--- config.mk ---
export PLATFORM = ihp-sg13g2
export DESIGN_NAME = fwd_hazard_unit
export DESIGN_NICKNAME = d
export VERILOG_FILES = /design/src/rtl/fwd_hazard_unit.sv
export SDC_FILE = /design/constraint.sdc
export NUM_CORES = 1
export LEC_CHECK = 0
export ABC_CLOCK_PERIOD_IN_PS = 3400
export BUFFER_PORTS_ARGS = -buffer_cell sg13g2_buf_4
export CORE_MARGIN = 20
export CORE_UTILIZATION = 55
export DETAILED_ROUTE_END_ITERATION = 10
export GPL_ROUTABILITY_DRIVEN = 0
export HOLD_SLACK_MARGIN = 0.12
export PLACE_DENSITY = 0.8
export SETUP_SLACK_MARGIN = 0.5
export SLEW_MARGIN = 30
export SYNTH_ARGS = -nofsm -noshare
export SYNTH_HDL_FRONTEND = slang
export SYNTH_SLANG_ARGS = --single-unit
--- constraint.sdc ---
create_clock -name clk -period 3.4 [get_ports clk]
set_input_delay 0.68 -clock clk [delete_from_list [all_inputs] [get_ports clk]]
set_output_delay 0.68 -clock clk [all_outputs]
set_load 0.03 [all_outputs]
--- src/rtl/fwd_hazard_unit.sv ---
// Operand forwarding select, load-use / long-latency hazard detection and a
// register scoreboard for in-flight long operations, plus a saturating stall counter.
module fwd_hazard_unit #(
  parameter int NUM_SRC    = 2,
  parameter int FWD_STAGES = 2,
  parameter int AW         = 5,
  localparam int SELW      = $clog2(FWD_STAGES + 1),
  localparam int NREG      = 1 << AW
) (
  input  logic                    clk,
  input  logic                    rst,
  input  logic [NUM_SRC*AW-1:0]   ex_rs,
  input  logic [FWD_STAGES*AW-1:0] stg_rd,
  input  logic [FWD_STAGES-1:0]   stg_we,
  input  logic                    id_valid,
  input  logic [NUM_SRC*AW-1:0]   id_rs,
  input  logic [AW-1:0]           id_rd,
  input  logic                    id_we,
  input  logic                    id_long,
  input  logic [AW-1:0]           ex_rd,
  input  logic                    ex_we,
  input  logic                    ex_is_load,
  input  logic                    pipe_adv,
  input  logic                    flush,
  input  logic                    lw_valid,
  input  logic [AW-1:0]           lw_rd,
  input  logic                    cnt_clr,
  output logic [NUM_SRC*SELW-1:0] fwd_sel,
  output logic                    stall_id,
  output logic                    sb_busy,
  output logic [31:0]             stall_cnt
);

  logic [NREG-1:0] r_pend;
  logic [NREG-1:0] w_pend_nxt;
  logic            r_sb_busy;
  logic [31:0]     r_stall_cnt;
  logic            w_lu;
  logic            w_raw;
  logic            w_waw;
  logic            w_set;

  // Scanning from the farthest stage down lets the nearest matching stage win.
  always_comb begin
    fwd_sel = '0;
    for (int i = 0; i < NUM_SRC; i++) begin
      for (int k = FWD_STAGES - 1; k >= 0; k--) begin
        if (stg_we[k] && (stg_rd[k*AW +: AW] != '0) &&
            (stg_rd[k*AW +: AW] == ex_rs[i*AW +: AW])) begin
          fwd_sel[i*SELW +: SELW] = SELW'(k + 1);
        end
      end
    end
  end

  always_comb begin
    w_lu  = 1'b0;
    w_raw = 1'b0;
    for (int i = 0; i < NUM_SRC; i++) begin
      if (ex_is_load && ex_we && (ex_rd != '0) && (ex_rd == id_rs[i*AW +: AW])) begin
        w_lu = 1'b1;
      end
      if ((id_rs[i*AW +: AW] != '0) && r_pend[id_rs[i*AW +: AW]]) begin
        w_raw = 1'b1;
      end
    end
    w_waw = id_we && (id_rd != '0) && r_pend[id_rd];
  end

  // Pending bits are held at zero by reset, so only load-use can stall then.
  assign stall_id = id_valid && (w_lu || w_raw || w_waw);

  assign w_set = id_valid && pipe_adv && !flush && !stall_id &&
                 id_long && id_we && (id_rd != '0);

  // Clear is applied before set so a same-edge issue keeps the register pending.
  always_comb begin
    w_pend_nxt = r_pend;
    if (lw_valid) begin
      w_pend_nxt[lw_rd] = 1'b0;
    end
    if (w_set) begin
      w_pend_nxt[id_rd] = 1'b1;
    end
    w_pend_nxt[0] = 1'b0;
  end

  always_ff @(posedge clk or posedge rst) begin
    if (rst) begin
      r_pend    <= '0;
      r_sb_busy <= 1'b0;
    end else begin
      r_pend    <= w_pend_nxt;
      r_sb_busy <= |w_pend_nxt;
    end
  end

  always_ff @(posedge clk or posedge rst) begin
    if (rst) begin
      r_stall_cnt <= '0;
    end else if (cnt_clr) begin
      r_stall_cnt <= '0;
    end else if (stall_id && (r_stall_cnt != 32'hFFFF_FFFF)) begin
      r_stall_cnt <= r_stall_cnt + 32'd1;
    end
  end

  assign sb_busy   = r_sb_busy;
  assign stall_cnt = r_stall_cnt;

endmodule
Word-level counts from Yosys, hierarchy flattened

Cells that the tools add are included.

Flip-flop bits (word level): 64
Latch bits: 0
Bits in writable memories: 0
ROM bits: 0
Output and inout port bits: 38
Logic and storage cells: 78
Memories kept: 0

$add $sub $neg: 1
$mul: 0
Div/mod/pow operators: 0
Order comparisons: 6
Equal/unequal tests: 7
Shift-type cells: 0
Mux-type cells: 22
Bitwise logic cells: 3
Reductions and logical operators: 36

Operators with widths:

| kind                    | count |
|---|---|
| $mux W32                | 4 |
| $add A32 B1 Y32 const B | 1 |
| $and A32 B32 Y32        | 1 |
| $ne A32 B32 Y1 const B  | 1 |
| $not A32 Y32            | 1 |
| $or A32 B32 Y32         | 1 |
| $reduce_or A31 Y1       | 1 |
| $eq A5 B5 Y1            | 6 |
| $reduce_bool A5 Y1      | 6 |
| $logic_and A1 B1 Y1     | 24 |
| $lt A5 B6 Y1 const B    | 4 |
| $bmux W1 S5             | 3 |
| $demux W1 S5            | 2 |
| $ge A5 B1 Y1 const B    | 2 |
| $mux W1                 | 9 |
| $mux W2                 | 4 |
| $logic_not A1 Y1        | 2 |
| $logic_or A1 B1 Y1      | 2 |
| $reduce_bool A2 Y1      | 1 |

Longest topological paths before layout

Gate-level depths: netlist of run 1.

Word-level depth: 15
Gate-level depth with buffers: 13
Depth with buffers taken out: 8

Worst setup path before layout of run 1

OpenSTA, ideal clock, no wires.

Path kind: input to output
Start point: input id_rs[6]
End point: output stall_id
Data arrival time: 1.876 ns
Data required time: 2.720 ns
Slack: 0.844 ns
Stages on the path: 9
Path buffers: 2
Cells stage by stage: buf_4 -> mux4_1 -> mux2_1 -> a22oi_1 -> nand4_1 -> or4_1 -> buf_2 -> o21ai_1 -> inv_1

Cells in the longest elaborated chain, start to end: 7

RTL lines:

| item                               | line | text |
|---|---|---|
| from (decl)                        | 16   | `input logic [NUM_SRC*AW-1:0] id_rs,` |
| $bmux W1 S5                        | 63   | `if ((id_rs[i*AW +: AW] != '0) && r_pend[id_rs[i*AW +: AW]]) begin` |
| $mux W1 (implied by the code)      | 63   |  |
| $logic_and A1 B1 Y1                | 63   |  |
| $mux W1                            | 63   |  |
| $logic_or A1 B1 Y1 * (2 in series) | 71   | `assign stall_id = id_valid && (w_lu \|\| w_raw \|\| w_waw);` |
| $logic_and A1 B1 Y1 *              | 71   |  |
| to (decl)                          | 29   | `output logic stall_id,` |

Mark *: on every way between the ends. The rest lies on a longest branch, timed or not. The select of a mux whose other input is x is not followed.

Final worst setup path of run 1

Start point: input id_rs[7]
End point: output stall_id

Same word-level chain as after synthesis.

==> results of run 1 <==
## state kept, by name, indices dropped and copies added, names as in the netlist
name / flops
stall_cnt: 32
sb_busy: 1
r_pend: 31
## kinds of logic (layout without fill, tap and decap cells)
kind of cell / after synthesis / after routing
simple gates: 219 / 219
compound gates: 115 / 115
flops: 64 / 64
buf+inv: 54 / 181
mux: 34 / 34
xor+xnor: 32 / 32
## metal layers
layer	part of all wire (%)	global-route usage, %	wire length (um)
Metal5	0.29	0	57
Metal4	5.0	0.484	964
Metal3	47	16.1	9070
Metal2	48	23.5	9320
## repair_timing
item / in CTS / in global routing
pin swaps: 1 / 1
setup endpoints to repair: 1 / 1
resized for setup: 1 / 3
setup buffers: 1 / 12
## tightest hold or removal path, cell delays in order, from the launching register on
cell	delay, ns
dfrbpq_1	0.20
a21oi_1	0.05
nor2_1	0.03
## power by group
group	switching, mW	internal (mW)	total [mW]
Clock	0.204	0.353	0.558
Combinational	0.113	0.113	0.227
Sequential	0.0132	1.04	1.06
Total	0.331	1.51	1.84
## cells in the final DEF, fill, tap and decap left out, types with 7 or more instances in the layout
cell type   n
nand2_1    22
nor4_1      9
buf_1      47
mux2_1     16
nor2b_1    25
nand4_1    28
mux4_1     18
or3_1      13
nor3_1      9
o21ai_1    88
buf_4      97
nor2_1     27
xnor2_1    10
a21oi_1    18
or4_1      12
buf_8      16
xor2_1     22
and4_1      7
dfrbpq_1   64
nand3_1    31
inv_1      20
nand2b_1   14
## cell type report
type | instances | area, um^2
Clock buffer | 17 | 392
Timing Repair Buffer | 144 | 1740
Multi-Input combinational cell | 400 | 4690
Fill cell | 666 | 4270
Sequential cell | 64 | 3140
Inverter | 20 | 109
## final timing paths
check                               from             to  slack, ns  cells past startpoint
setup / recovery                id_rs[7]       stall_id       0.59                     10
hold / removal             stall_cnt[31]  stall_cnt[31]       0.32                      2
setup reg to reg               r_pend[7]  stall_cnt[29]       1.03                     20
hold reg to reg            stall_cnt[31]  stall_cnt[31]       0.32                      2
max in group asynchronous            rst   stall_cnt[2]       2.04                      5
min in group asynchronous            rst        sb_busy       0.67                      2
==> out/qor.txt, run 1 <==
Peak Freq: 356 MHz
Reg clk slew, reported paths: 0.03 ns
XOR/XNOR Fraction of Synth Area: 5.59%
complex-gate fraction of the synthesized area: 12.9%
Crit Path Class: input port to output pin
Root Buffer: buf_4
I/O pin cnt: 96
maxcap violations: 0
delay of the slowest critical-path stage: 0.28 ns
Setup crit start kind: input port
wire length of the first global-routing pass: 29,800 um
top-area cell type share of the netlist area: 37.8%
Slowest cell on crit path: mux4_1
RSZ-0062 raised after global routing: no
area delta synth->final: 21.3%
mux share of post-synthesis cell area: 11.8%
# hold bufs at CTS: 0
Net Count, Synth: 576
Commonest cells post-synth: o21ai_1 (88), dfrbpq_1 (64), nand3_1 (31), nand4_1 (28), nor2_1 (28)
I/O Buffers: 95
CTS buffer count: 17
CTS tree: done
cell taking the most area after synthesis: dfrbpq_1
Gate Count Post-Synth: 518
arrival time at the worst endpoint: 2.13 ns
via/cell ratio: 6.98
die width: 163 um
DRC Markers: 0
Final Cycle Share: 82.6%
core area: 14,300 um^2
final wirelength: 19,400 um
share of layout cells above drive strength 1: 18.8%
yosys warns: 1
DRT Pass-1 Iters: 4
Final min period: 2.81 ns
post-layout instance area: 10,100 um^2
drt wl/cell: 30.1 um
Skew-Pair Late Insertion Delay: 0.33 ns
pre-CTS setup slack: 0.471 ns
power after layout: 1.84 mW
Mean Syn Cell Area: 16.0 um^2
Worst setup EP type: output pin
Routed Antenna Nets: 0
Area contributors post-synth: dfrbpq_1 (38%), o21ai_1 (9.6%), mux4_1 (8.3%)
n_taps: 0
largest net degree at the start of global routing: 17
placed insts: 615
initial antenna violation count: 0
Critical Path RT: 2.72 ns
Worst-Margin Slew: 0.449 ns
worst-path maximum fanout: 6
WP buf/inv: 4
total track usage: 9.80%
vias in the first global route: 4,518
final setup TNS: 0 ns
DRT iter0 DRCs: 326
Crit path max-delay family: simple AND/OR/NAND/NOR gates
deepest level of the CTS H-tree: 4
initial core utilization: 57.9%
Pleak: 339 nW
# nets final: 705
Hold WS: 0.316 ns
row count: 31
worst setup margin: 0.592 ns
# setup viols final: 0
fin. max-slew vios: 0
Netlist cell types: 36
VDD IR-drop max: 0.00263 V
post-synthesis sequential area ratio: 37.8%
Final HPWL DP: 15,500 um
DR vias: 4,505
# diodes: 0
fin util: 70.2%
clock skew: 0.00413 ns
clk sinks: 64
Hold Crit Class: register to register
status: complete, but fails checks
max-fanout violation count: 1
die height: 163 um
final hold violation count: 0
most frequent cell after synthesis: o21ai_1
power per cell area: 183 nW/um^2
Post-Place Cell Area: 9570 um^2
largest family of logic cells by synthesized area: simple AND/OR/NAND/NOR gates
Die ar.: 26,500 um^2
clock tree buffer depth: 2
global route overflow: 0
failing checks: max-fanout violations
Cell Area, Synth: 8300 um^2
top_reg_cell synth: dfrbpq_1
cells along the critical path: buf_4 -> buf_1 -> mux4_1 -> or2_1 -> a22oi_1 -> nand4_1 -> or4_1 -> o21ai_1 -> inv_1 -> buf_4
simple-gate share of the synthesized area: 26.1%
Non-Filler Instances: 645
cell mode on critical path: buf_4
Seq cells post-synth: 64
Max-Slew Margin vs Limit: 82.1%
No activity file was read; power rests on OpenSTA's default activity.
==> inputs of run 2 (changes only) <==
Settings changed: ABC_AREA from default to 1, ABC_CLOCK_PERIOD_IN_PS 3400 to 2650, PLACE_DENSITY 0.8 to 0.79.
Clock period 3.4 ns to 2.65 ns, I/O delays scaled along.
==> out/qor.txt, run 2 <==
RSZ-0062 raised after global routing: yes
total track usage: 11.2%
stages on the worst setup path: 20
Skew-Pair Late Insertion Delay: 0.33 ns
Pleak: 312 nW
DR vias: 5,866
failing checks: max-fanout violations, negative setup slack
Area contributors post-synth: dfrbpq_1 (37%), nand2_1 (9.9%), o21ai_1 (9.0%)
cells along the critical path: nand2_2 -> nor3_2 -> nand4_1 -> nor3_2 -> nand4_1 -> nor3_2 -> nand4_1 -> buf_2 -> nor3_2 -> nand4_1 -> nor3_2 -> nand4_1 -> buf_2 -> nor3_2 -> nand4_1 -> nand2_2 -> buf_2 -> buf_8 -> nand3_1 -> nand2_2
I/O Buffers: 95
vias in the first global route: 5,304
die width: 164 um
Seq cells post-synth: 64
via/cell ratio: 6.68
power per cell area: 216 nW/um^2
worst-path maximum fanout: 8
n_taps: 0
Critical Path RT: 2.85 ns
R2R Path End: stall_cnt[24]
top_reg_cell synth: dfrbpq_1
arrival time at the worst endpoint: 2.97 ns
XOR/XNOR Fraction of Synth Area: 4.82%
Hold Crit Class: register to register
largest net degree at the start of global routing: 17
Final Cycle Share: 104%
max-fanout violation count: 1
DRC Markers: 0
CTS buffer count: 17
# setup viols final: 31
fin. max-slew vios: 0
final wirelength: 23,800 um
# nets final: 938
drt wl/cell: 27.1 um
area delta synth->final: 34.5%
cell taking the most area after synthesis: dfrbpq_1
Routed Antenna Nets: 0
top-area cell type share of the netlist area: 37.2%
Slowest cell on crit path: dfrbpq_2
WP buf/inv: 4
global route overflow: 0
reg2reg start: stall_cnt[1]
DRT iter0 DRCs: 488
row count: 32
Cell Area, Synth: 8430 um^2
reg-to-reg slack, setup: -0.11 ns
max reg flops: 32
Final min period: 2.76 ns
delay of the slowest critical-path stage: 0.19 ns
Root Buffer: buf_4
clock tree buffer depth: 2
Net Count, Synth: 731
die height: 164 um
CP Launch Point: stall_cnt[1]
wire length of the first global-routing pass: 34,700 um
clk sinks: 64
Reg clk slew, reported paths: 0.03 ns
# hold bufs at CTS: 0
Netlist cell types: 26
Max-Slew Margin vs Limit: 89.3%
Hold Startpoint: r_pend[2]
# diodes: 0
worst r2r path cells: 20
Worst setup EP type: register
final setup TNS: -2.13 ns
DRT Pass-1 Iters: 5
fillers: 657
VDD IR-drop max: 0.00451 V
Setup crit start kind: register
I/O pin cnt: 96
yosys warns: 1
most frequent cell after synthesis: nand2_1
Mean Syn Cell Area: 12.5 um^2
Hold EP: r_pend[2]
worst setup margin: -0.115 ns
initial antenna violation count: 0
Crit path max-delay family: simple AND/OR/NAND/NOR gates
mux share of post-synthesis cell area: 1.08%
Final HPWL DP: 17,200 um
Worst-Margin Slew: 0.269 ns
complex-gate fraction of the synthesized area: 16.4%
Commonest cells post-synth: nand2_1 (115), inv_1 (86), o21ai_1 (84), dfrbpq_1 (64), nand3_1 (57)
Peak Freq: 362 MHz
simple-gate share of the synthesized area: 31.8%
post-synthesis sequential area ratio: 37.2%
Crit Path Class: register to register
power after layout: 2.44 mW
status: complete, but fails checks
Hold WS: 0.321 ns
maxcap violations: 0
largest family of logic cells by synthesized area: simple AND/OR/NAND/NOR gates
CTS tree: done
final hold violation count: 0
Gate Count Post-Synth: 673
share of layout cells above drive strength 1: 22.4%
post-layout instance area: 11,300 um^2
Hold Crit Depth: 2
Post-Place Cell Area: 10,100 um^2
clock skew: 0.00819 ns
deepest level of the CTS H-tree: 4
initial core utilization: 56.5%
Die ar.: 26,800 um^2
core area: 14,900 um^2
most frequent cells in the layout: nand2_1 (98), buf_4 (98), buf_1 (97)
==> run 2: cell count changes in the layout (fill, tap and decap cells not counted), sizes merged, moves of 13 or more <==
| cell | before | now |
|---|---|---|
| or3 | 13 | 0 |
| nor2b | 26 | 8 |
| nand4 | 28 | 15 |
| nand3 | 31 | 57 |
| nand2 | 23 | 117 |
| inv | 20 | 86 |
| a22oi | 5 | 25 |
| buf | 161 | 236 |
| nor3 | 9 | 51 |
| nor2 | 29 | 44 |
| mux4 | 18 | 0 |
==> run 2: kinds of logic (layout without fill, tap and decap cells) <==
kind of cell	after synthesis	count (layout)
mux	5	5
buf+inv	117	322
simple gates	315	315
compound gates	144	144
flops	64	64
xor+xnor	28	28
==> run 2: tightest hold or removal path: cells and delay by family (launching register included) <==
family / cells / cell delay [ns]
flops: 1 / 0.18
compound gates: 2 / 0.10
==> run 2: worst max path at each step <==
| stage | end | slack [ns] |
|---|---|---|
| final | stall_cnt[24] | -0.11 |
| after global routing | stall_cnt[15] | -0.30 |
| after CTS | stall_cnt[3] | 0.14 |
| after detailed placement | sb_busy | -0.13 |
| after global placement | sb_busy | -0.15 |
| after floorplan | stall_cnt[25] | -0.14 |
==> run 2: layout make-up <==
class,instances,area (um^2),area share (%)
Clock buffer,17,392,3.46
Inverter,86,490,4.32
Multi-Input combinational cell,492,4750,41.9
Sequential cell,64,3140,27.7
Timing Repair Buffer,219,2560,22.6
==> run 2: layer usage <==
metal | vias to the layer above | routed length, um | global-route usage, %
Metal1 | 2748 | - | -
Metal2 | 2710 | 11700 | 29.5
Metal3 | 393 | 10000 | 16.9
Metal4 | 15 | 2030 | 0.103
Metal5 | - | 79 | 0
==> run 2: where the power goes <==
| group | switching [mW] | internal [mW] | total (mW) |
|---|---|---|---|
| clock | 0.274 | 0.454 | 0.727 |
| combinational | 0.196 | 0.160 | 0.356 |
| sequential | 0.0181 | 1.34 | 1.36 |
| total | 0.488 | 1.96 | 2.44 |
==> run 2: per-stage QoR <==
stage	instances	setup slack (ns)	utilization, %
finish	878	-0.115	75.9
global route	878	-0.301	75.9
CTS	849	0.144	72.7
floorplan	673	-0.142	-
global placement	805	-0.147	67.7
detailed placement	805	-0.127	67.7
==> run 2: what timing repair did <==
action,4_1_cts,5_1_grt
setup endpoints to repair,51,42
setup buffers,27,29
pin swaps,7,22
gates resized for setup,32,44
